This design was run with modified .lib files in place of the original ASAP7 PDK's. Gate delays, capacitances and power were changed (see the excerpt below), so these are not the results of the original ASAP7. The PDK's .lef, .gds and wire RC files are unchanged.

==> src/rtl/gtf_qpll_rst_pkg.sv <==
// Shared types and default timing for the GTF QPLL0 reset sequencer.
package gtf_qpll_rst_pkg;

    typedef enum logic [2:0] {
        ST_PWRDN     = 3'd0,
        ST_RST       = 3'd1,
        ST_WAIT_LOCK = 3'd2,
        ST_STABLE    = 3'd3,
        ST_DONE      = 3'd4,
        ST_FAIL      = 3'd5
    } state_t;

    localparam int DEF_PD_CYCLES    = 16;
    localparam int DEF_RESET_CYCLES = 32;
    localparam int DEF_LOCK_TIMEOUT = 1024;
    localparam int DEF_LOCK_STABLE  = 64;
    localparam int DEF_MAX_RETRIES  = 3;

    // Control outputs that are a pure function of the state.
    typedef struct packed {
        logic pd;
        logic rst;
        logic done;
        logic fail;
    } ctl_t;

    function automatic int max4(input int a, input int b, input int c, input int d);
        int m;
        m = a;
        if (b > m) m = b;
        if (c > m) m = c;
        if (d > m) m = d;
        return m;
    endfunction

    // One counter is shared by every timed state, so size it for the longest interval.
    function automatic int cnt_width(input int a, input int b, input int c, input int d);
        return $clog2(max4(a, b, c, d) + 1);
    endfunction

    function automatic ctl_t decode_ctl(input state_t s);
        ctl_t c;
        c = '0;
        case (s)
            ST_PWRDN: begin
                c.pd  = 1'b1;
                c.rst = 1'b1;
            end
            ST_RST:  c.rst  = 1'b1;
            ST_DONE: c.done = 1'b1;
            ST_FAIL: c.fail = 1'b1;
            default: ;
        endcase
        return c;
    endfunction

endpackage

==> src/rtl/gtf_cdc_sync2.sv <==
// Two-flop synchronizer for a single asynchronous level signal.
module gtf_cdc_sync2 (
    input  logic clk,
    input  logic srst,
    input  logic d_i,
    output logic q_o
);

    logic meta_q;
    logic sync_q;

    // Two back-to-back flops; both clear on reset so decisions start from a known level.
    always_ff @(posedge clk) begin
        if (srst) begin
            meta_q <= 1'b0;
            sync_q <= 1'b0;
        end else begin
            meta_q <= d_i;
            sync_q <= meta_q;
        end
    end

    assign q_o = sync_q;

endmodule

==> src/rtl/gtf_qpll_rst_seq.sv <==
// QPLL0 power-down / reset / lock-qualification sequencer with bounded retries.
// Optional macro GTF_QPLL_LOCKLOSS_RECOVER_EN: when defined, a lock loss after
// done re-runs the reset pulse; when undefined, done is sticky until restart/reset.
module gtf_qpll_rst_seq
    import gtf_qpll_rst_pkg::*;
#(
    parameter int PD_CYCLES    = DEF_PD_CYCLES,
    parameter int RESET_CYCLES = DEF_RESET_CYCLES,
    parameter int LOCK_TIMEOUT = DEF_LOCK_TIMEOUT,
    parameter int LOCK_STABLE  = DEF_LOCK_STABLE,
    parameter int MAX_RETRIES  = DEF_MAX_RETRIES
) (
    input  logic       gtf_cm_drpclk,
    input  logic       gtf_cm_reset,
    input  logic       gtf_cm_qpll0_restart,
    input  logic       gtf_cm_qpll0lock,
    input  logic       gtf_cm_qpll0refclklost,
    output logic       gtf_cm_qpll0pd,
    output logic       gtf_cm_qpll0reset,
    output logic       gtf_cm_qpll0_done,
    output logic       gtf_cm_qpll0_fail,
    output logic [1:0] gtf_cm_qpll0_retry_cnt
);

    localparam int CNT_W = cnt_width(PD_CYCLES, RESET_CYCLES, LOCK_TIMEOUT, LOCK_STABLE);

    // Each timed state leaves on the cycle its counter reads the last value.
    localparam logic [CNT_W-1:0] PD_LAST  = CNT_W'(PD_CYCLES - 1);
    localparam logic [CNT_W-1:0] RST_LAST = CNT_W'(RESET_CYCLES - 1);
    localparam logic [CNT_W-1:0] TO_LAST  = CNT_W'(LOCK_TIMEOUT - 1);
    // The WAIT_LOCK cycle that first saw lock is the first of the stable run,
    // so STABLE itself needs one cycle fewer (LOCK_STABLE is expected to be >= 2).
    localparam logic [CNT_W-1:0] STB_LAST = CNT_W'((LOCK_STABLE > 1) ? LOCK_STABLE - 2 : 0);
    localparam logic [CNT_W-1:0] CNT_ONE  = CNT_W'(1);
    localparam logic [1:0]       RETRY_MAX = 2'(MAX_RETRIES);

    logic [1:0] async_in;
    logic [1:0] async_sync;
    logic       lock_sync;
    logic       lost_sync;

    state_t           state_q, state_d;
    logic [CNT_W-1:0] cnt_q, cnt_d;
    logic [1:0]       retry_q, retry_d;
    ctl_t             ctl_q;

    assign async_in = {gtf_cm_qpll0refclklost, gtf_cm_qpll0lock};

    for (genvar gi = 0; gi < 2; gi++) begin : g_sync
        gtf_cdc_sync2 u_sync (
            .clk  (gtf_cm_drpclk),
            .srst (gtf_cm_reset),
            .d_i  (async_in[gi]),
            .q_o  (async_sync[gi])
        );
    end

    assign lock_sync = async_sync[0];
    assign lost_sync = async_sync[1];

    // Next-state, shared counter and retry bookkeeping; restart outranks everything.
    always_comb begin
        state_d = state_q;
        cnt_d   = cnt_q + CNT_ONE;
        retry_d = retry_q;
        if (gtf_cm_qpll0_restart) begin
            state_d = ST_RST;
            cnt_d   = '0;
            retry_d = '0;
        end else begin
            case (state_q)
                ST_PWRDN: begin
                    if (cnt_q == PD_LAST) begin
                        state_d = ST_RST;
                        cnt_d   = '0;
                    end
                end
                ST_RST: begin
                    if (cnt_q == RST_LAST) begin
                        state_d = ST_WAIT_LOCK;
                        cnt_d   = '0;
                    end
                end
                ST_WAIT_LOCK: begin
                    if (lock_sync) begin
                        state_d = ST_STABLE;
                        cnt_d   = '0;
                    end else if (lost_sync) begin
                        // No reference clock: the lock timeout must not run.
                        cnt_d = '0;
                    end else if (cnt_q == TO_LAST) begin
                        cnt_d = '0;
                        if (retry_q < RETRY_MAX) begin
                            state_d = ST_RST;
                            retry_d = retry_q + 2'd1;
                        end else begin
                            state_d = ST_FAIL;
                        end
                    end
                end
                ST_STABLE: begin
                    if (!lock_sync) begin
                        state_d = ST_WAIT_LOCK;
                        cnt_d   = '0;
                    end else if (cnt_q == STB_LAST) begin
                        state_d = ST_DONE;
                        cnt_d   = '0;
                    end
                end
                ST_DONE: begin
                    cnt_d = cnt_q;
`ifdef GTF_QPLL_LOCKLOSS_RECOVER_EN
                    if (!lock_sync) begin
                        state_d = ST_RST;
                        cnt_d   = '0;
                        retry_d = '0;
                    end
`endif
                end
                ST_FAIL: begin
                    cnt_d = cnt_q;
                end
                default: begin
                    state_d = ST_PWRDN;
                    cnt_d   = '0;
                end
            endcase
        end
    end

    // State registers plus outputs decoded from the next state so they are flops.
    always_ff @(posedge gtf_cm_drpclk) begin
        if (gtf_cm_reset) begin
            state_q <= ST_PWRDN;
            cnt_q   <= '0;
            retry_q <= '0;
            ctl_q   <= decode_ctl(ST_PWRDN);
        end else begin
            state_q <= state_d;
            cnt_q   <= cnt_d;
            retry_q <= retry_d;
            ctl_q   <= decode_ctl(state_d);
        end
    end

    assign gtf_cm_qpll0pd         = ctl_q.pd;
    assign gtf_cm_qpll0reset      = ctl_q.rst;
    assign gtf_cm_qpll0_done      = ctl_q.done;
    assign gtf_cm_qpll0_fail      = ctl_q.fail;
    assign gtf_cm_qpll0_retry_cnt = retry_q;

endmodule

==> config.mk <==
export PLATFORM = asap7
export DESIGN_NAME = gtf_qpll_rst_seq
export DESIGN_NICKNAME = d
export VERILOG_FILES = /design/src/rtl/gtf_qpll_rst_pkg.sv /design/src/rtl/gtf_cdc_sync2.sv /design/src/rtl/gtf_qpll_rst_seq.sv
export SDC_FILE = /design/constraint.sdc
export NUM_CORES = 1
export LEC_CHECK = 0
export BUFFER_PORTS_ARGS = -buffer_cell BUFx2_ASAP7_75t_R
export CAP_MARGIN = 20
export CORE_AREA = 1.2 1.2 7.7 7.9
export CORNER = WC
export CTS_CLUSTER_SIZE = 24
export DETAILED_ROUTE_END_ITERATION = 6
export DIE_AREA = 0 0 8.9 9.1
export GPL_ROUTABILITY_DRIVEN = 0
export PLACE_DENSITY = 0.65
export SETUP_SLACK_MARGIN = 40.0
export SLEW_MARGIN = 20
export SYNTH_ARGS = -nofsm -noshare
export SYNTH_HDL_FRONTEND = slang
export SYNTH_SLANG_ARGS = --single-unit
export WC_NLDM_LIB_FILES = /design/modified/asap7sc7p5t_AO_RVT_SS_nldm_211120.lib /design/modified/asap7sc7p5t_INVBUF_RVT_SS_nldm_220122.lib /design/modified/asap7sc7p5t_OA_RVT_SS_nldm_211120.lib /design/modified/asap7sc7p5t_SIMPLE_RVT_SS_nldm_211120.lib /design/modified/asap7sc7p5t_SEQ_RVT_SS_nldm_220123.lib
==> constraint.sdc <==
# times in ps, capacitances in fF
create_clock -name gtf_cm_drpclk -period 546 [get_ports gtf_cm_drpclk]
set_input_delay 27.3 -clock gtf_cm_drpclk [delete_from_list [all_inputs] [get_ports gtf_cm_drpclk]]
set_output_delay 27.3 -clock gtf_cm_drpclk [all_outputs]
set_load 2 [all_outputs]
==> asap7_excerpts/config.mk <==
# Excerpt of asap7/config.mk
# A value set with ?= is a default, which the design's own settings replace.
export DONT_USE_CELLS          = *x1p*_ASAP7* *xp*_ASAP7*
export DONT_USE_CELLS          += SDF* ICG*
export PLACE_DENSITY ?= 0.60
export MIN_ROUTING_LAYER       ?= M2
export MIN_CLK_ROUTING_LAYER   ?= M4
export MAX_ROUTING_LAYER       ?= M7
==> asap7_excerpts/tech.lef <==
# Excerpt of asap7/lef/asap7_tech_1x_201209.lef
LAYER M1
  TYPE ROUTING ;
  DIRECTION VERTICAL ;
  PITCH 0.036 ;
  WIDTH 0.018 ;
END M1
LAYER M2
  TYPE ROUTING ;
  DIRECTION HORIZONTAL ;
  WIDTH 0.018 ;
  PITCH 0.045 0.036 ;
END M2
LAYER M3
  TYPE ROUTING ;
  DIRECTION VERTICAL ;
  PITCH 0.036 ;
  WIDTH 0.018 ;
END M3
LAYER M4
  TYPE ROUTING ;
  DIRECTION HORIZONTAL ;
  PITCH 0.048 ;
  WIDTH 0.024 ;
END M4
LAYER M5
  TYPE ROUTING ;
  DIRECTION VERTICAL ;
  PITCH 0.048 ;
  WIDTH 0.024 ;
END M5
LAYER M6
  TYPE ROUTING ;
  DIRECTION HORIZONTAL ;
  PITCH 0.064 ;
  WIDTH 0.032 ;
END M6
LAYER M7
  TYPE ROUTING ;
  DIRECTION VERTICAL ;
  PITCH 0.064 ;
  WIDTH 0.032 ;
  TYPE ROUTING ;
  DIRECTION VERTICAL ;
END M7
# Excerpt of asap7/lef/asap7sc7p5t_28_R_1x_220121a.lef
SITE asap7sc7p5t
  CLASS CORE ;
  SIZE 0.054 BY 0.270 ;
END asap7sc7p5t
==> asap7_excerpts/setRC.tcl <==
# Excerpt of asap7/setRC.tcl
# Resistance in kohm and capacitance in fF, per um of wire. Final timing uses extracted values instead.
set_layer_rc -layer M2 -resistance 4.62311E-02 -capacitance 1.84542E-01
set_layer_rc -layer M3 -resistance 3.63251E-02 -capacitance 1.53955E-01
set_layer_rc -layer M4 -resistance 2.03083E-02 -capacitance 1.89434E-01
set_layer_rc -layer M5 -resistance 1.93005E-02 -capacitance 1.71593E-01
set_layer_rc -layer M6 -resistance 1.18619E-02 -capacitance 1.76146E-01
set_layer_rc -layer M7 -resistance 1.25311E-02 -capacitance 1.47030E-01
set_wire_rc -signal -resistance 3.23151E-02 -capacitance 1.73323E-01
set_wire_rc -clock -resistance 5.13971E-02 -capacitance 1.44549E-01
==> asap7_excerpts/modified/cells.lib <==
/* modified .lib: these are not the original PDK's values */
/* An excerpt, not the whole library; the values are the modified ones that the flow read. It holds,
   for a selection of cell families, the type with the most total area after synthesis (run 1). Some
   cells of the worst setup path after synthesis (run 1) are included. Delay tables are given for
   some arcs of that path, cut to the rows and columns near its slews and loads. Of an arc's
   conditions, only those that set its delay on the path are kept. Further tables are examples, with
   their first few index points only. All files have the units and conditions of the first. Other
   cells, attributes and tables are omitted. */
/* /design/modified/asap7sc7p5t_AO_RVT_SS_nldm_211120.lib (modified) */
library (asap7sc7p5t_AO_RVT_SS_nldm_211120) {
  delay_model : table_lookup;
  capacitive_load_unit (1,ff);
  leakage_power_unit : "1pW";
  time_unit : "1ps";
  voltage_unit : "1V";
  nom_voltage : 0.63;
  lu_table_template (delay_template_7x7_x1) {
    variable_1 : input_net_transition;
    variable_2 : total_output_net_capacitance;
  }
  cell (AO21x1_ASAP7_75t_R) {
    area : 0.08748;
    leakage_power () {
      value : 1388.15;
    }
    pin (Y) {
      direction : output;
      function : "(A1 * A2) + (B)";
      timing () {
        related_pin : "A2";
        timing_sense : positive_unate;
        timing_type : combinational;
        cell_fall (delay_template_7x7_x1) {
          index_1 ("20, 40, 80");
          index_2 ("0.72, 1.44, 2.88, 5.76");
          values ( \
            "49.7061, 56.66, 68.6771, 90.6212", \
            "58.4473, 65.3091, 77.3575, 99.199", \
            "70.3719, 77.7871, 90.316, 112.776" \
          );
        }
      }
    }
    pin (A1) {
      direction : input;
      capacitance : 0.432185;
    }
    pin (A2) {
      direction : input;
      capacitance : 0.443732;
    }
    pin (B) {
      direction : input;
      capacitance : 0.444478;
    }
  }
}
/* /design/modified/asap7sc7p5t_INVBUF_RVT_SS_nldm_220122.lib (modified) */
library (asap7sc7p5t_INVBUF_RVT_SS_nldm_211120) {
  lu_table_template (delay_template_7x7_x1) {
    variable_1 : input_net_transition;
    variable_2 : total_output_net_capacitance;
  }
  cell (BUFx2_ASAP7_75t_R) {
    area : 0.0729;
    leakage_power () {
      value : 924.091;
    }
    pin (Y) {
      direction : output;
      function : "A";
    }
    pin (A) {
      direction : input;
      capacitance : 0.481175;
    }
  }
  cell (BUFx3_ASAP7_75t_R) {
    area : 0.08748;
    pin (Y) {
      direction : output;
      function : "A";
      timing () {
        related_pin : "A";
        timing_sense : positive_unate;
        timing_type : combinational;
        cell_fall (delay_template_7x7_x1) {
          index_1 ("10, 20, 40, 80");
          index_2 ("2.88, 5.76");
          values ( \
            "24.153, 28.7216", \
            "27.1158, 31.6956", \
            "32.7267, 37.3237", \
            "41.5697, 46.368" \
          );
        }
      }
    }
    pin (A) {
      direction : input;
      capacitance : 0.558322;
    }
  }
  cell (INVx1_ASAP7_75t_R) {
    area : 0.04374;
    leakage_power () {
      value : 367.722;
    }
    pin (Y) {
      direction : output;
      function : "!A";
      timing () {
        related_pin : "A";
        timing_sense : negative_unate;
        timing_type : combinational;
        cell_rise (delay_template_7x7_x1) {
          index_1 ("5, 10, 20");
          index_2 ("0.72, 1.44, 2.88");
          values ( \
            "11.9232, 17.548, 28.6544", \
            "14.0466, 19.7101, 30.8293", \
            "18.252, 24.0346, 35.1787" \
          );
        }
      }
    }
    pin (A) {
      direction : input;
      capacitance : 0.497739;
    }
  }
}
/* /design/modified/asap7sc7p5t_OA_RVT_SS_nldm_211120.lib (modified) */
library (asap7sc7p5t_OA_RVT_SS_nldm_211120) {
  lu_table_template (delay_template_7x7_x1) {
    variable_1 : input_net_transition;
    variable_2 : total_output_net_capacitance;
  }
  cell (OA211x2_ASAP7_75t_R) {
    area : 0.11664;
    pin (Y) {
      direction : output;
      function : "(A1 * B * C) + (A2 * B * C)";
      timing () {
        related_pin : "C";
        timing_sense : positive_unate;
        timing_type : combinational;
        when : "(A1 * A2 * B)";
        cell_fall (delay_template_7x7_x1) {
          index_1 ("40, 80");
          index_2 ("1.44, 2.88");
          values ( \
            "98.8108, 107.946", \
            "120.794, 129.814" \
          );
        }
      }
    }
    pin (A1) {
      direction : input;
      capacitance : 0.493245;
    }
    pin (A2) {
      direction : input;
      capacitance : 0.524729;
    }
    pin (B) {
      direction : input;
      capacitance : 0.397787;
    }
    pin (C) {
      direction : input;
      capacitance : 0.40892;
    }
  }
  cell (OA21x2_ASAP7_75t_R) {
    area : 0.10206;
    leakage_power () {
      value : 2445.77;
    }
    pin (Y) {
      direction : output;
      function : "(A1 * B) + (A2 * B)";
      timing () {
        related_pin : "A1";
        timing_sense : positive_unate;
        timing_type : combinational;
        cell_fall (delay_template_7x7_x1) {
          index_1 ("20, 40");
          index_2 ("2.88, 5.76");
          values ( \
            "65.9848, 78.6566", \
            "72.8633, 85.5458" \
          );
        }
      }
    }
    pin (A1) {
      direction : input;
      capacitance : 0.559175;
    }
    pin (A2) {
      direction : input;
      capacitance : 0.591787;
    }
    pin (B) {
      direction : input;
      capacitance : 0.579453;
    }
  }
}
/* /design/modified/asap7sc7p5t_SIMPLE_RVT_SS_nldm_211120.lib (modified) */
library (asap7sc7p5t_SIMPLE_RVT_SS_nldm_211120) {
  lu_table_template (delay_template_7x7_x1) {
    variable_1 : input_net_transition;
    variable_2 : total_output_net_capacitance;
  }
  power_lut_template (power_template_7x7_x1) {
    variable_1 : input_transition_time;
    variable_2 : total_output_net_capacitance;
  }
  cell (AND2x2_ASAP7_75t_R) {
    area : 0.08748;
    leakage_power () {
      value : 1784.18;
    }
    pin (Y) {
      direction : output;
      function : "(A * B)";
      timing () {
        related_pin : "A";
        timing_sense : positive_unate;
        timing_type : combinational;
        cell_rise (delay_template_7x7_x1) {
          index_1 ("5, 10, 20");
          index_2 ("1.44, 2.88, 5.76");
          values ( \
            "29.7482, 35.713, 46.2189", \
            "31.2473, 37.2092, 47.7224", \
            "34.0012, 39.9445, 50.4545" \
          );
        }
      }
      internal_power () {
        related_pin : "B";
        rise_power (power_template_7x7_x1) {
          index_1 ("5, 10");
          index_2 ("1.44, 2.88, 5.76");
          values ( \
            "0.118021, 0.123163, 0.12773", \
            "0.116577, 0.121379, 0.126071" \
          );
        }
      }
    }
    pin (A) {
      direction : input;
      capacitance : 0.52357;
    }
    pin (B) {
      direction : input;
      capacitance : 0.573754;
    }
  }
  cell (NAND2x1_ASAP7_75t_R) {
    area : 0.08748;
    leakage_power () {
      value : 693.532;
    }
    pin (Y) {
      direction : output;
      function : "(!A) + (!B)";
      timing () {
        related_pin : "A";
        timing_sense : negative_unate;
        timing_type : combinational;
        cell_rise (delay_template_7x7_x1) {
          index_1 ("5, 10");
          index_2 ("0.72, 1.44");
          values ( \
            "12.6808, 16.7017", \
            "14.0737, 18.1291" \
          );
        }
      }
    }
    pin (A) {
      direction : input;
      capacitance : 1.01739;
    }
    pin (B) {
      direction : input;
      capacitance : 1.01689;
    }
  }
  cell (NOR2x1_ASAP7_75t_R) {
    area : 0.08748;
    leakage_power () {
      value : 879.144;
    }
    pin (Y) {
      direction : output;
      function : "(!A * !B)";
      timing () {
        related_pin : "A";
        timing_sense : negative_unate;
        timing_type : combinational;
        cell_rise (delay_template_7x7_x1) {
          index_1 ("5, 10");
          index_2 ("0.72, 1.44");
          values ( \
            "16.7336, 22.3138", \
            "18.6922, 24.3137" \
          );
        }
      }
      internal_power () {
        related_pin : "B";
        rise_power (power_template_7x7_x1) {
          index_1 ("5, 10");
          index_2 ("0.72, 1.44");
          values ( \
            "0.161157, 0.163502", \
            "0.156836, 0.159649" \
          );
        }
      }
    }
    pin (A) {
      direction : input;
      capacitance : 0.921401;
    }
    pin (B) {
      direction : input;
      capacitance : 0.936541;
    }
  }
  cell (OR3x1_ASAP7_75t_R) {
    area : 0.08748;
    leakage_power () {
      value : 781.131;
    }
    pin (Y) {
      direction : output;
      function : "(A) + (B) + (C)";
    }
    pin (A) {
      direction : input;
      capacitance : 0.52172;
    }
    pin (B) {
      direction : input;
      capacitance : 0.485358;
    }
    pin (C) {
      direction : input;
      capacitance : 0.485853;
    }
  }
  cell (OR5x1_ASAP7_75t_R) {
    area : 0.11664;
    pin (Y) {
      direction : output;
      function : "(A) + (B) + (C) + (D) + (E)";
      timing () {
        related_pin : "E";
        timing_sense : positive_unate;
        timing_type : combinational;
        cell_fall (delay_template_7x7_x1) {
          index_1 ("20, 40");
          index_2 ("0.72, 1.44");
          values ( \
            "95.8274, 105.033", \
            "99.8357, 109.037" \
          );
        }
      }
    }
    pin (A) {
      direction : input;
      capacitance : 0.458905;
    }
    pin (B) {
      direction : input;
      capacitance : 0.413002;
    }
    pin (C) {
      direction : input;
      capacitance : 0.411534;
    }
    pin (D) {
      direction : input;
      capacitance : 0.41275;
    }
    pin (E) {
      direction : input;
      capacitance : 0.448086;
    }
  }
  cell (XNOR2x2_ASAP7_75t_R) {
    area : 0.16038;
    leakage_power () {
      value : 2525.57;
    }
    pin (Y) {
      direction : output;
      function : "(A * B) + (!A * !B)";
      timing () {
        related_pin : "A";
        timing_sense : positive_unate;
        timing_type : combinational;
        when : "B";
        cell_rise (delay_template_7x7_x1) {
          index_1 ("5, 10, 20");
          index_2 ("1.44, 2.88");
          values ( \
            "48.9834, 58.0233", \
            "51.0162, 60.0593", \
            "55.0228, 64.0493" \
          );
        }
      }
    }
    pin (A) {
      direction : input;
      capacitance : 0.965344;
    }
    pin (B) {
      direction : input;
      capacitance : 0.918906;
    }
  }
}
/* /design/modified/asap7sc7p5t_SEQ_RVT_SS_nldm_220123.lib (modified) */
library (asap7sc7p5t_SEQ_RVT_SS_nldm_220123) {
  lu_table_template (delay_template_7x7) {
    variable_1 : input_net_transition;
    variable_2 : total_output_net_capacitance;
  }
  power_lut_template (passive_power_template_7x1) {
    variable_1 : input_transition_time;
  }
  cell (DFFHQNx1_ASAP7_75t_R) {
    area : 0.2916;
    leakage_power () {
      value : 1637.08;
    }
    pin (QN) {
      direction : output;
      function : "IQN";
      timing () {
        related_pin : "CLK";
        timing_sense : non_unate;
        timing_type : rising_edge;
        cell_fall (delay_template_7x7) {
          index_1 ("5, 10");
          index_2 ("2.88, 5.76");
          values ( \
            "108.395, 131.243", \
            "110.581, 133.435" \
          );
        }
      }
    }
    pin (CLK) {
      direction : input;
      capacitance : 0.37071;
      internal_power () {
        when : "(!D * !QN)";
        fall_power (passive_power_template_7x1) {
          index_1 ("5, 10");
          values ( \
            "0.397146, 0.395295" \
          );
        }
      }
    }
    pin (D) {
      direction : input;
      capacitance : 0.435523;
    }
    ff (IQN,IQNN) {
      clocked_on : "CLK";
      next_state : "!D";
    }
  }
}
Results with the modified .lib:
# The excerpt's cells in the synthesized netlist (run 1)
# cell_type count total_area_um2
set synth_cells_by_type {}
lappend synth_cells_by_type {DFFHQNx1 24 6.998}
lappend synth_cells_by_type {AND2x2 12 1.050}
lappend synth_cells_by_type {NOR2x1 11 0.962}
lappend synth_cells_by_type {OR3x1 9 0.787}
lappend synth_cells_by_type {INVx1 17 0.744}
lappend synth_cells_by_type {AO21x1 7 0.612}
lappend synth_cells_by_type {OA21x2 6 0.612}
lappend synth_cells_by_type {XNOR2x2 3 0.481}
lappend synth_cells_by_type {NAND2x1 4 0.350}
lappend synth_cells_by_type {OA211x2 3 0.350}
lappend synth_cells_by_type {OR5x1 2 0.233}
lappend synth_cells_by_type {BUFx2 3 0.219}
lappend synth_cells_by_type {BUFx3 2 0.175}
lappend synth_cells_by_type {{types not in the excerpt (14)} 38 4.505}
lappend synth_cells_by_type {total 141 18.079}

# Cell delays on the worst setup path before layout (run 1)
# OpenSTA, ideal clock, no wires.
dict set report synth_launch {
  kind {register to register}
  launch_clk_at_ps 0.0
}
# cell_type pins edge_in_out input_transition_ps fanout load_fF arc_delay_ps t_out_ps
set synth_arcs {}
lappend synth_arcs {DFFHQNx1 {CLK -> QN} {rise -> fall} 0.0 4 3.87 114.0 114.0}
lappend synth_arcs {OR3x1 {B -> Y} {fall -> fall} 76.9 2 0.89 75.8 189.8}
lappend synth_arcs {OR5x1 {E -> Y} {fall -> fall} 28.8 1 0.56 95.5 285.3}
lappend synth_arcs {BUFx3 {A -> Y} {fall -> fall} 32.5 8 4.35 33.0 318.3}
lappend synth_arcs {OR2x2 {B -> Y} {fall -> fall} 18.0 2 1.39 49.5 367.8}
lappend synth_arcs {AO21x1 {A2 -> Y} {fall -> fall} 22.9 3 1.53 58.7 426.4}
lappend synth_arcs {OA21x2 {A1 -> Y} {fall -> fall} 35.0 8 4.17 76.8 503.3}
lappend synth_arcs {OA211x2 {C -> Y} {fall -> fall} 45.7 1 0.43 95.6 598.8}
dict set report synth_path_end {
  arrival_ps 598.8
  required_ps 533.0
  path_slack_ps -65.9
}

Results with the modified .lib:
==> results.rst, run 1 <==
.. list-table::
   :header-rows: 1

   * - Metric
     - Value
   * - Status
     - complete, but fails checks
   * - Failing checks
     - negative setup slack
   * - Via count of the first global-routing pass
     - 1,258
   * - Power density normalized to cell area
     - approximately 2800 nW/um^2
   * - TritonCTS Sinks
     - 24
   * - Transition time at the pin with the least slew margin
     - slightly above 100 ps
   * - Clock network power share
     - 31.3%
   * - Final setup vio count
     - 10
   * - Type of the setup path with the least slack
     - register to register
   * - Number of storage elements in the synthesis netlist
     - 24
   * - Count of nets after finishing
     - around 180
   * - Count of final hold-check violations
     - 0
   * - Count of boundary I/O pins
     - 11
   * - Starting DRC count in detailed routing
     - 22
   * - Leakage power summed over all cells
     - approximately 210 nW
   * - Initial Util
     - 43.42%
   * - Final-layout fill cell count
     - between 200 and 250
   * - Clock buffer count from CTS
     - 3
   * - Detailed-routing iteration count for the pre-antenna-repair pass
     - 4
   * - Cell area after technology mapping
     - about 18 sq um
   * - Maximum count of clock buffers along a single path
     - 2
   * - Maximum number of pins on one net before global-route repair
     - 14
   * - Syn avg cell area
     - around 0.13 sq um
   * - First-pass GRT wire length
     - between 500 and 600 um
   * - Max-cap violations
     - 0
   * - Cell count after placement
     - 213
   * - Proportion of power drawn by combinational gates
     - a little over a tenth
   * - Root buf cell
     - BUFx2_ASAP7_75t_R
   * - Fraction of layout cells with a size suffix above 1
     - between 40% and 50%
   * - GRT Resource Usage Total
     - about 5.3%
   * - Clock slew at reported path FFs
     - 47 ps
   * - Clock Skews
     - roughly 5.2 ps
   * - Nets in the synthesized netlist
     - about 150
   * - Critical path fanouts, max
     - 5
   * - RSZ-0062 raised after global routing
     - yes
   * - Count of input and output buffers
     - 10
   * - Share of the clock period used by the worst path
     - 103.1%
   * - Area Overhead vs Synth
     - 26.21%
   * - Crit path DAT
     - ~600 ps
   * - Most area-hungry cell type in the Yosys netlist
     - DFFHQNx1_ASAP7_75t_R
   * - Placed wire-length estimate after detailed placement
     - between 200 and 250 um
   * - Area of the placeable core
     - ~42 sq um
   * - Internal Pwr Total
     - 48.76 uW
   * - P_sw
     - 14.70 uW
   * - Final-layout worst hold slack
     - 4.591 ps
   * - Final antenna diode count
     - 0
   * - Number of instances in the synthesized netlist
     - about 140
   * - Register share of total power
     - between 50 and 60%
   * - H-tree depth
     - 1
   * - Max VDD drop
     - around 0.00061 V
   * - Clock period minus final worst setup slack
     - about 560 ps
   * - CTS tree
     - done
   * - Final Non-Filler Cells
     - roughly 220
   * - Ratio of routed vias to standard cells
     - between 5 and 6
   * - Max-slew headroom at the worst pin
     - 67.64%
   * - FP Rows
     - 24
   * - Skew-Pair Late Insertion Delay
     - 56 ps
   * - Via total after detailed routing
     - between 1,000 and 1,500
   * - Wire length per cell
     - ~1.4 um
   * - Total Wirelength
     - between 300 and 400 um
   * - ANT nets after route
     - 0
   * - Biggest area contributors in the synthesized netlist
     - DFFHQNx1_ASAP7_75t_R 39%, AND2x2_ASAP7_75t_R 5.8%, NOR2x1_ASAP7_75t_R 5.3%
   * - Full die area
     - between 80 and 90 sq um
   * - PnR worst setup slack
     - -16.78 ps
   * - Switching fraction of total power
     - approximately 23%
   * - Count of final max-slew check failures
     - 0
   * - Worst hold path class
     - input port to register
   * - Endpoint kind of the worst setup timing path
     - register
   * - Portion of synthesized cell area occupied by the leading cell type
     - 38.71%
   * - DRC violation count after routing
     - 0
   * - Sequential share of the synthesized area
     - 38.71%
   * - Startpoint types
     - register
   * - Timing-limited maximum frequency
     - 1.777 GHz
   * - Cell variety after synth
     - 27
   * - Yosys Warn Count
     - 1
   * - Width of the die
     - 8.900 um
   * - Worst endpoint required time
     - between 500 and 600 ps
   * - Total congestion overflow after global routing
     - 0
   * - Die Y
     - about 9 um
## cell type report
type	instances	area, sq um	area share, %
Timing Repair Buffer	37	3.106	13.61
Clock buffer	4	0.3937	1.725
Inverter	17	0.7727	3.387
Multi-Input combinational cell	94	10.15	44.47
Sequential cell	24	6.998	30.67
Tap cell	48	1.400	6.134
## layout by cell type, fill, tap and decap left out
cell type,instances
AOI21x1_ASAP7_75t_R,3
OR4x1_ASAP7_75t_R,5
NOR2x1_ASAP7_75t_R,11
AND2x2_ASAP7_75t_R,6
OR3x1_ASAP7_75t_R,9
BUFx2_ASAP7_75t_R,16
OA21x2_ASAP7_75t_R,6
OA211x2_ASAP7_75t_R,3
XOR2x2_ASAP7_75t_R,3
OA31x2_ASAP7_75t_R,1
BUFx8_ASAP7_75t_R,1
INVx3_ASAP7_75t_R,1
AOI211x1_ASAP7_75t_R,1
OR4x2_ASAP7_75t_R,1
NOR2x2_ASAP7_75t_R,1
NAND2x1_ASAP7_75t_R,4
OR2x2_ASAP7_75t_R,2
AND3x1_ASAP7_75t_R,7
XNOR2x2_ASAP7_75t_R,3
AO21x1_ASAP7_75t_R,7
INVx1_ASAP7_75t_R,16
DFFHQNx1_ASAP7_75t_R,24
OR5x1_ASAP7_75t_R,2
BUFx6f_ASAP7_75t_R,1
AND2x4_ASAP7_75t_R,6
NOR3x1_ASAP7_75t_R,3
OAI21x1_ASAP7_75t_R,3
AND4x1_ASAP7_75t_R,5
AND5x1_ASAP7_75t_R,2
BUFx3_ASAP7_75t_R,23
## final timing paths
kind / startpoint / to / slack (ps) / cells past startpoint
worst max-delay path: cnt_q[1] / cnt_q[10] / -17 / 7
worst max register to register: cnt_q[1] / cnt_q[10] / -17 / 7
worst min register to register: g_sync[1].u_sync.meta_q / g_sync[1].u_sync.q_o / 83 / 1
worst min-delay path: gtf_cm_reset / g_sync[0].u_sync.q_o / 5 / 3
## metrics by stage
stage	utilization, %	setup TNS [ps]	instance area [sq um]	total power [mW]	setup slack (ps)
finish	54.80	-101.9	22.82	0.06367	-16.78
global route	54.80	-235.7	22.82	0.06542	-30.22
CTS	53.50	-61.89	22.28	0.06332	-21.68
detailed placement	51.44	-124.0	21.42	0.04439	-26.14
global placement	51.44	-28.26	21.42	0.04432	-14.63
floorplan	-	-287.1	18.08	0.04298	-64.61
## cells by family after synthesis
family,synth area share (%)
DFF,38.71
and+or+nand+nor,34.11
buffers and inverters,7.097
AOI/OAI and AO/OA,14.76
xor gates and xnor gates,5.323
## cell usage after synthesis
cell type and instances:
OAI21x1_ASAP7_75t_R 3, NOR3x1_ASAP7_75t_R 3, AO21x1_ASAP7_75t_R 7, DFFHQNx1_ASAP7_75t_R 24, AND3x1_ASAP7_75t_R 7, AOI21x1_ASAP7_75t_R 3, AOI211x1_ASAP7_75t_R 1, XOR2x2_ASAP7_75t_R 3
AND2x2_ASAP7_75t_R 12, XNOR2x2_ASAP7_75t_R 3, AND5x1_ASAP7_75t_R 2, OA31x2_ASAP7_75t_R 1, INVx1_ASAP7_75t_R 17, BUFx6f_ASAP7_75t_R 1, OR3x1_ASAP7_75t_R 9, OA21x2_ASAP7_75t_R 6
OR4x2_ASAP7_75t_R 1, NOR2x2_ASAP7_75t_R 1, NOR2x1_ASAP7_75t_R 11, BUFx3_ASAP7_75t_R 2, BUFx2_ASAP7_75t_R 3, OA211x2_ASAP7_75t_R 3, NAND2x1_ASAP7_75t_R 4, OR2x2_ASAP7_75t_R 2
OR5x1_ASAP7_75t_R 2, OR4x1_ASAP7_75t_R 5, AND4x1_ASAP7_75t_R 5
## critical path, cell delays in order (launching register included)
cell	delay [ps]
DFFHQNx1_ASAP7_75t_R	106
OR3x1_ASAP7_75t_R	71
OR5x1_ASAP7_75t_R	98
BUFx3_ASAP7_75t_R	31
OR4x2_ASAP7_75t_R	89
OR2x2_ASAP7_75t_R	53
XNOR2x2_ASAP7_75t_R	67
AND2x2_ASAP7_75t_R	31
## layer usage
layer	routed length, um	part of all wire (%)	vias up	global-route usage, %
M7	0	0	-	0
M6	0	0	0	0
M5	7	2.2	0	1.700
M4	20	6.3	11	1.582
M3	163	51	55	11.10
M2	128	40	709	11.24
M1	-	-	551	-
## flip-flops by register name, indices dropped and copies added, names as in the netlist
signal                  count
gtf_cm_qpll0_retry_cnt      2
gtf_cm_qpll0_fail           1
g_sync.u_sync.meta_q        2
state_q                     3
g_sync.u_sync.q_o           2
gtf_cm_qpll0reset           1
gtf_cm_qpll0_done           1
gtf_cm_qpll0pd              1
cnt_q                      11
## power groups by stage
stage	sequential (mW)	clock [mW]	combinational [mW]
final	0.0368	0.0199	0.00689
after global routing	0.0369	0.0213	0.00724
after CTS	0.0368	0.0201	0.00636
after detailed placement	0.0384	0	0.00603
after global placement	0.0383	0	0.00598
after floorplan	0.0384	0	0.00460
## timing repair
item,CTS,global route
hold buffers,3,0
gates resized for setup,2,7
setup endpoints to repair,18,18
endpoints found under the hold margin,5,0
pin swaps,11,8
cloned,0,0
setup buffers,2,2
(Power assumes the default switching activity.)
==> run 2: changes to the inputs <==
--- a/config.mk
+++ b/config.mk
@@ -5,16 +5,17 @@
 export SDC_FILE = /design/constraint.sdc
 export NUM_CORES = 1
 export LEC_CHECK = 0
-export BUFFER_PORTS_ARGS = -buffer_cell BUFx2_ASAP7_75t_R
 export CAP_MARGIN = 20
 export CORE_AREA = 1.2 1.2 7.7 7.9
 export CORNER = WC
 export CTS_CLUSTER_SIZE = 24
 export DETAILED_ROUTE_END_ITERATION = 6
 export DIE_AREA = 0 0 8.9 9.1
+export DONT_BUFFER_PORTS = 1
 export GPL_ROUTABILITY_DRIVEN = 0
-export PLACE_DENSITY = 0.65
+export RECOVER_POWER = 25
 export SETUP_SLACK_MARGIN = 40.0
+export SKIP_LAST_GASP = 1
 export SLEW_MARGIN = 20
 export SYNTH_ARGS = -nofsm -noshare
 export SYNTH_HDL_FRONTEND = slang
Results with the modified .lib:
==> run 2 against run 1 <==
Compared with the run above: the flow still finishes with violations (negative setup slack); first-iteration DRC count grew 18%; clock skew grew 1.1 ps; worst hold slack lost 1.6 ps; critical endpoint unchanged; critical path depth is the same; highest routed layer unchanged; largest power group unchanged; non-clock buffer count grew 2; total power shrank 5.5%; critical path type unchanged.
==> results.rst, run 2 (synthesis results as in run 1) <==
.. list-table::
   :header-rows: 1

   * - Metric
     - Value
   * - CTS tree
     - done (unchanged)
   * - Max VDD drop
     - 0.0006865 V (was 0.0006111 V)
   * - Cell depth of the worst flop-to-flop path
     - 7 (unchanged)
   * - GRT Resource Usage Total
     - 5.203% (was 5.311%)
   * - Worst endpoint required time
     - 586 ps (about the same)
   * - Endpoint kind of the worst setup timing path
     - register (unchanged)
   * - Die Y
     - 9.100 um (unchanged)
   * - Flip-flop count of the largest register after layout
     - 11 (unchanged)
   * - Count of input and output buffers
     - 0 (was 10)
   * - Clock slew at reported path FFs
     - 50 ps (was 47 ps)
   * - Max-slew headroom at the worst pin
     - 67.65% (was 67.64%)
   * - Register share of total power
     - 61.2% (was 57.9%)
   * - Count of final hold-check violations
     - 0 (unchanged)
   * - Switching fraction of total power
     - 25.07% (was 23.09%)
   * - Total congestion overflow after global routing
     - 0 (unchanged)
   * - Critical path fanouts, max
     - 5 (unchanged)
   * - Worst r2r src
     - cnt_q[1] (unchanged)
   * - RSZ-0062 raised after global routing
     - yes (unchanged)
   * - Status
     - complete, but fails checks (unchanged)
   * - Total area of sequential cells
     - 6.998 sq um (unchanged)
   * - Area of the placeable core
     - 41.64 sq um (unchanged)
   * - Final instance area
     - 22.95 sq um (was 22.82 sq um)
   * - Max-cap violations
     - 0 (unchanged)
   * - Clock period minus final worst setup slack
     - 546.8 ps (was 562.8 ps)
   * - Worst hold path class
     - input port to register (unchanged)
   * - Total Wirelength
     - 328 um (was 320 um)
   * - Count of nets after finishing
     - 184 (was 182)
   * - Startpoint of the lowest-slack hold path
     - gtf_cm_reset (unchanged)
   * - Most common cell after layout, fill and taps aside
     - BUFx3_ASAP7_75t_R (was DFFHQNx1_ASAP7_75t_R)
   * - ANT nets after route
     - 0 (unchanged)
   * - Transition time at the pin with the least slew margin
     - 103.5 ps (was 103.6 ps)
   * - Most frequent cells in the layout
     - 27 x BUFx3_ASAP7_75t_R, 24 x DFFHQNx1_ASAP7_75t_R, 16 x INVx1_ASAP7_75t_R (was 24 x DFFHQNx1_ASAP7_75t_R, 23 x BUFx3_ASAP7_75t_R, 16 x INVx1_ASAP7_75t_R, 16 x BUFx2_ASAP7_75t_R, 11 x NOR2x1_ASAP7_75t_R)
   * - Share of the clock period used by the worst path
     - 100.2% (was 103.1%)
   * - Failing checks
     - negative setup slack (unchanged)
   * - Maximum number of pins on one net before global-route repair
     - 15 (was 14)
   * - TritonCTS Sinks
     - 24 (unchanged)
   * - Final setup vio count
     - 1 (was 10)
   * - Clock Skews
     - 6.298 ps (was 5.229 ps)
   * - Final antenna diode count
     - 0 (unchanged)
   * - Initial Util
     - 43.42% (unchanged)
   * - Final-layout fill cell count
     - 214 (was 223)
   * - Detailed-routing iteration count for the pre-antenna-repair pass
     - 3 (was 4)
   * - Wire length per cell
     - 1.451 um (was 1.429 um)
   * - First-pass GRT wire length
     - 538 um (was 542 um)
   * - End of the worst hold path
     - gtf_cm_qpll0_retry_cnt[0] (was g_sync[0].u_sync.q_o)
   * - Full die area
     - 80.99 sq um (unchanged)
   * - Worst R2R End
     - cnt_q[10] (unchanged)
   * - Crit path DAT
     - 586 ps (was 603 ps)
   * - Fraction of layout cells with a size suffix above 1
     - 43.82% (was 42.05%)
   * - PnR worst setup slack
     - -0.8414 ps (was -16.78 ps)
   * - Startpoint types
     - register (unchanged)
   * - Leakage power summed over all cells
     - 208.6 nW (was 208.1 nW)
   * - Setup Slack @ Placement
     - -15.58 ps (was -26.14 ps)
   * - Count of final max-slew check failures
     - 0 (unchanged)
   * - Timing-limited maximum frequency
     - 1.829 GHz (was 1.777 GHz)
   * - Proportion of power drawn by combinational gates
     - 11.3% (was 10.8%)
   * - DRC violation count after routing
     - 0 (unchanged)
   * - Via count of the first global-routing pass
     - 1,266 (was 1,258)
   * - Area occupied by multi-input gates
     - 10.18 sq um (was 10.15 sq um)
   * - Clock network power share
     - 27.5% (was 31.3%)
   * - Starting DRC count in detailed routing
     - 26 (was 22)
   * - Root buf cell
     - BUFx2_ASAP7_75t_R (unchanged)
   * - FP Rows
     - 24 (unchanged)
   * - Final-layout worst hold slack
     - 2.988 ps (was 4.591 ps)
   * - Area Overhead vs Synth
     - 26.94% (was 26.21%)
   * - Utilization after layout
     - 55.11% (was 54.80%)
   * - Count of boundary I/O pins
     - 11 (unchanged)
   * - Power density normalized to cell area
     - 2621 nW/um^2 (was 2790 nW/um^2)
   * - Clock buffer count from CTS
     - 3 (unchanged)
   * - H-tree depth
     - 1 (unchanged)
   * - Worst reg-to-reg setup slack
     - -0.8 ps (was -17 ps)
   * - Via total after detailed routing
     - 1,316 (was 1,326)
   * - Ratio of routed vias to standard cells
     - 5.823 (was 5.920)
   * - Type of the setup path with the least slack
     - register to register (unchanged)
   * - Maximum count of clock buffers along a single path
     - 2 (unchanged)
   * - Width of the die
     - 8.900 um (unchanged)
   * - Regs by FF count
     - cnt_q x11, state_q x3 (unchanged)
   * - Skew-Pair Late Insertion Delay
     - 57 ps (was 56 ps)
   * - Worst hold stages
     - 2 (was 3)
   * - Cell area after placement
     - 20.78 sq um (was 21.42 sq um)
   * - P_sw
     - 15.08 uW (was 14.70 uW)
   * - Top register by number of flip-flops
     - cnt_q (unchanged)
   * - Placed wire-length estimate after detailed placement
     - 242.3 um (was 247.8 um)
   * - Internal Pwr Total
     - 44.86 uW (was 48.76 uW)
==> run 2: cell types whose count changed in the layout (fill, tap and decap cells not counted), sizes merged <==
cell	before	now
BUF	41	42
INV	17	18
==> run 2: timing repair <==
action | 4_1_cts | 5_1_grt
hold buffers | 9 | 2
pin swaps | 10 | 7
resized for setup | 7 | 2
setup endpoints to repair | 15 | 16
setup buffers | 4 | 3
endpoints found under the hold margin | 7 | 2
==> run 2: stage by stage <==
| stage | setup TNS (ps) | instances | power [mW] |
|---|---|---|---|
| global placement | -11.24 | 204 | 0.04358 |
| CTS | 0 | 221 | 0.06022 |
| floorplan | -287.1 | 141 | 0.04298 |
| global route | -22.54 | 226 | 0.06218 |
| detailed placement | -21.85 | 204 | 0.04360 |
| finish | -0.8414 | 226 | 0.06016 |
==> run 2: how the worst max path moves through the flow <==
| stage | start | end | slack (ps) | cells past startpoint |
|---|---|---|---|---|
| after floorplan | cnt_q[2] | cnt_q[7] | -65 | 7 |
| after global placement | cnt_q[1] | cnt_q[10] | -10 | 7 |
| after detailed placement | cnt_q[1] | cnt_q[10] | -16 | 7 |
| after CTS | cnt_q[1] | cnt_q[10] | 0.007 | 7 |
| after global routing | cnt_q[2] | cnt_q[10] | -12 | 7 |
| final | cnt_q[1] | cnt_q[10] | -0.8 | 7 |
==> run 2: worst max-delay path: stages (launching register included) <==
cell and delay, ps:
DFFHQNx1_ASAP7_75t_R 107, OR3x1_ASAP7_75t_R 71, OR5x1_ASAP7_75t_R 82, BUFx3_ASAP7_75t_R 31, OR4x2_ASAP7_75t_R 89, OR2x2_ASAP7_75t_R 53, XNOR2x2_ASAP7_75t_R 66, AND2x2_ASAP7_75t_R 31
==> run 2: power groups by stage <==
stage	registers, mW	clock network [mW]	logic (mW)
final	0.0368	0.0165	0.00681
after global routing	0.0369	0.0182	0.00714
after CTS	0.0368	0.0169	0.00651
after detailed placement	0.0384	0	0.00523
after global placement	0.0383	0	0.00524
after floorplan	0.0384	0	0.00460
==> run 2: layout make-up <==
| cell class | count | share of cell area, % |
|---|---|---|
| Tap cell | 48 | 6.099 |
| Multi-Input combinational cell | 94 | 44.35 |
| Timing Repair Buffer | 39 | 14.42 |
| Clock buffer | 3 | 0.9530 |
| Inverter | 17 | 3.367 |
| Clock inverter | 1 | 0.3177 |
| Sequential cell | 24 | 30.50 |
==> run 2: routing by layer <==
layer	vias up	share of wire (%)	wire [um]	global-route usage, %
M1	554	-	-	-
M2	701	40	131	11.44
M3	52	51	168	10.74
M4	9	6.1	20	1.327
M5	0	2.1	7	1.590
M6	0	0	0	0
M7	-	0	0	0
==> run 3: changes to the inputs <==
==> constraint.sdc (replaced) <==
# times in ps, capacitances in fF
create_clock -name gtf_cm_drpclk -period 546 [get_ports gtf_cm_drpclk]
set_input_delay 0 -clock gtf_cm_drpclk [delete_from_list [all_inputs] [get_ports gtf_cm_drpclk]]
set_output_delay 0 -clock gtf_cm_drpclk [all_outputs]
set_load 2 [all_outputs]
Results with the modified .lib:
==> run 3 against run 2 <==
Compared with the run above: the flow still finishes with violations (negative setup slack); total power up 0.75%; sequential share of layout area down 0.50 points; fmax stayed put; die area is the same; combinational power grew 7.8%; clock skew shrank 0.29 ps; via count up 0.46%; routed wire length rose by 0.91%; design area is 1.7% higher; first-iteration DRC count shrank 12%; largest power group unchanged.
==> results.rst, run 3 (synthesis results as in run 1) <==
.. list-table::
   :header-rows: 1

   * - Metric
     - Value
   * - Power density normalized to cell area
     - 2598 nW/um^2 (was 2621 nW/um^2)
   * - Final antenna diode count
     - 0 (unchanged)
   * - H-tree depth
     - 1 (unchanged)
   * - Worst reg-to-reg setup slack
     - -0.8 ps (about the same)
   * - Worst R2R End
     - cnt_q[10] (unchanged)
   * - Setup TNS
     - -0.8414 ps (unchanged)
   * - Final-layout fill cell count
     - 218 (was 214)
   * - Via total after detailed routing
     - 1,322 (was 1,316)
   * - Worst hold path class
     - input port to register (unchanged)
   * - Startpoint types
     - register (unchanged)
   * - Total congestion overflow after global routing
     - 0 (unchanged)
   * - Wire length per cell
     - 1.433 um (was 1.451 um)
   * - Root buf cell
     - BUFx2_ASAP7_75t_R (unchanged)
   * - Total Wirelength
     - 331 um (was 328 um)
   * - Timing-limited maximum frequency
     - 1.829 GHz (unchanged)
   * - Critical path fanouts, max
     - 5 (unchanged)
   * - Series of cell instances along the critical path
     - OR3x1, OR5x1, BUFx3, OR4x2, OR2x2, XNOR2x2, AND2x2 (unchanged)
   * - Regs by FF count
     - cnt_q x11, state_q x3 (unchanged)
   * - RSZ-0062 raised after global routing
     - yes (unchanged)
   * - Flip-flop count of the largest register after layout
     - 11 (unchanged)
   * - Starting DRC count in detailed routing
     - 23 (was 26)
   * - Area of the placeable core
     - 41.64 sq um (unchanged)
   * - Count of final max-slew check failures
     - 0 (unchanged)
   * - Worst endpoint required time
     - 586 ps (about the same)
   * - Most common cell after layout, fill and taps aside
     - BUFx3_ASAP7_75t_R (unchanged)
   * - Final setup vio count
     - 1 (unchanged)
   * - Width of the die
     - 8.900 um (unchanged)
   * - Most frequent cells in the layout
     - 28 x BUFx3_ASAP7_75t_R, 24 x DFFHQNx1_ASAP7_75t_R, 18 x BUFx2_ASAP7_75t_R (was 27 x BUFx3_ASAP7_75t_R, 24 x DFFHQNx1_ASAP7_75t_R, 16 x INVx1_ASAP7_75t_R)
   * - Top register by number of flip-flops
     - cnt_q (unchanged)
   * - Leakage power summed over all cells
     - 211.5 nW (was 208.6 nW)
   * - CTS tree
     - done (unchanged)
   * - GRT Resource Usage Total
     - 5.293% (was 5.203%)
   * - Die Y
     - 9.100 um (unchanged)
   * - Total power of the final layout
     - 60.60 uW (was 60.16 uW)
   * - Endpoint kind of the worst setup timing path
     - register (unchanged)
   * - Maximum count of clock buffers along a single path
     - 2 (unchanged)
   * - Critical Path Sink
     - cnt_q[10] (unchanged)
   * - First-pass GRT wire length
     - 549 um (was 538 um)
   * - Worst r2r src
     - cnt_q[1] (unchanged)
   * - Cell depth of the worst flop-to-flop path
     - 7 (unchanged)
   * - Fraction of layout cells with a size suffix above 1
     - 45.36% (was 43.82%)
   * - Clock slew at reported path FFs
     - 49 ps (was 50 ps)
   * - FP Rows
     - 24 (unchanged)
   * - PnR worst setup slack
     - -0.8414 ps (unchanged)
   * - Slowest Stage Delay on Critical Path
     - 107 ps (about the same)
   * - Clock period minus final worst setup slack
     - 546.8 ps (unchanged)
   * - Detailed-routing iteration count for the pre-antenna-repair pass
     - 3 (unchanged)
   * - Max-cap violations
     - 0 (unchanged)
   * - Placed wire-length estimate after detailed placement
     - 242.3 um (unchanged)
   * - Setup Slack @ Placement
     - -15.58 ps (unchanged)
   * - Count of nets after finishing
     - 189 (was 184)
   * - DRC violation count after routing
     - 0 (unchanged)
   * - Clock buffer count from CTS
     - 3 (unchanged)
   * - Count of boundary I/O pins
     - 11 (unchanged)
   * - Count of final hold-check violations
     - 0 (unchanged)
   * - Clock Skews
     - 6.007 ps (was 6.298 ps)
   * - Crit path DAT
     - 586 ps (about the same)
   * - Type of the setup path with the least slack
     - register to register (unchanged)
   * - Initial Util
     - 43.42% (unchanged)
   * - Max-slew headroom at the worst pin
     - 67.92% (was 67.65%)
   * - ANT nets after route
     - 0 (unchanged)
   * - Max VDD drop
     - 0.0006812 V (was 0.0006865 V)
   * - Skew-Pair Late Insertion Delay
     - 57 ps (about the same)
   * - Via count of the first global-routing pass
     - 1,318 (was 1,266)
   * - Share of the clock period used by the worst path
     - 100.2% (unchanged)
   * - Crit path max-delay cell type
     - DFFHQNx1_ASAP7_75t_R (unchanged)
   * - Failing checks
     - negative setup slack (unchanged)
   * - Full die area
     - 80.99 sq um (unchanged)
   * - Ratio of routed vias to standard cells
     - 5.723 (was 5.823)
   * - Maximum number of pins on one net before global-route repair
     - 15 (unchanged)
   * - Critical Path Start
     - cnt_q[1] (unchanged)
   * - Count of input and output buffers
     - 0 (unchanged)
   * - Transition time at the pin with the least slew margin
     - 102.6 ps (was 103.5 ps)
   * - TritonCTS Sinks
     - 24 (unchanged)
   * - Status
     - complete, but fails checks (unchanged)
   * - Area Overhead vs Synth
     - 29.03% (was 26.94%)
run 3: changes by cell type in the layout (fill, tap and decap cells not counted), sizes merged:
cell,change
BUF,+5
run 3: cell type report:
type	instances	area, sq um	area share (%)
multi-input cells	94	10.18	43.62
well taps	48	1.400	6.000
flip-flops and latches	24	6.998	30.00
clock buffers	3	0.2187	0.9375
inverters	17	0.7727	3.313
clock inverters	1	0.07290	0.3125
repair buffers	44	3.689	15.81
run 3: timing repair:
action / CTS / global route
hold buffers: 16 / 0
endpoints found under the setup margin: 15 / 17
setup buffers: 4 / 3
gates cloned: 0 / 0
pin swaps: 10 / 8
hold endpoints to repair: 14 / 0
gates resized for setup: 7 / 3
run 3: critical path: cells and delay by family (launching register included):
family        cells  cell delay, ps
buf+inv           1              31
simple gates      5             326
flops             1             107
xor+xnor          1              66
run 3: stage by stage:
stage | util, % | hold slack [ps] | cell area [sq um] | std cells
after floorplan | - | 7.793 | 18.08 | 141
after global placement | 49.90 | -8.203 | 20.78 | 204
after detailed placement | 49.90 | -7.222 | 20.78 | 204
after CTS | 55.01 | 9.975 | 22.91 | 228
after global routing | 56.02 | 9.288 | 23.33 | 231
final | 56.02 | 11.90 | 23.33 | 231
run 3: metal layers:
layer / GRT usage (%) / share of wire [%] / wire (um) / vias up
M1: - / - / - / 564
M2: 11.38 / 40 / 131 / 694
M3: 11.10 / 51 / 169 / 55
M4: 1.327 / 6.3 / 21 / 9
M5: 1.700 / 2.4 / 8 / 0
M6: 0 / 0 / 0 / 0
M7: 0 / 0 / 0 / -
run 3: worst min-delay path by stage:
stage / end / from / slack (ps) / cells past startpoint
after detailed placement: g_sync[0].u_sync.q_o / gtf_cm_reset / -7 / 1
after global placement: g_sync[0].u_sync.q_o / gtf_cm_reset / -8 / 1
after global routing: state_q[2] / gtf_cm_qpll0_restart / 9 / 5
final: state_q[2] / gtf_cm_qpll0_restart / 12 / 5
after floorplan: g_sync[0].u_sync.meta_q / gtf_cm_qpll0lock / 8 / 1
after CTS: state_q[0] / gtf_cm_reset / 10 / 5
run 3: power by group:
group | internal (mW) | total, mW | switching (mW)
clock | 0.00511 | 0.0164 | 0.0113
sequential | 0.0363 | 0.0368 | 0.000484
combinational | 0.00379 | 0.00734 | 0.00337
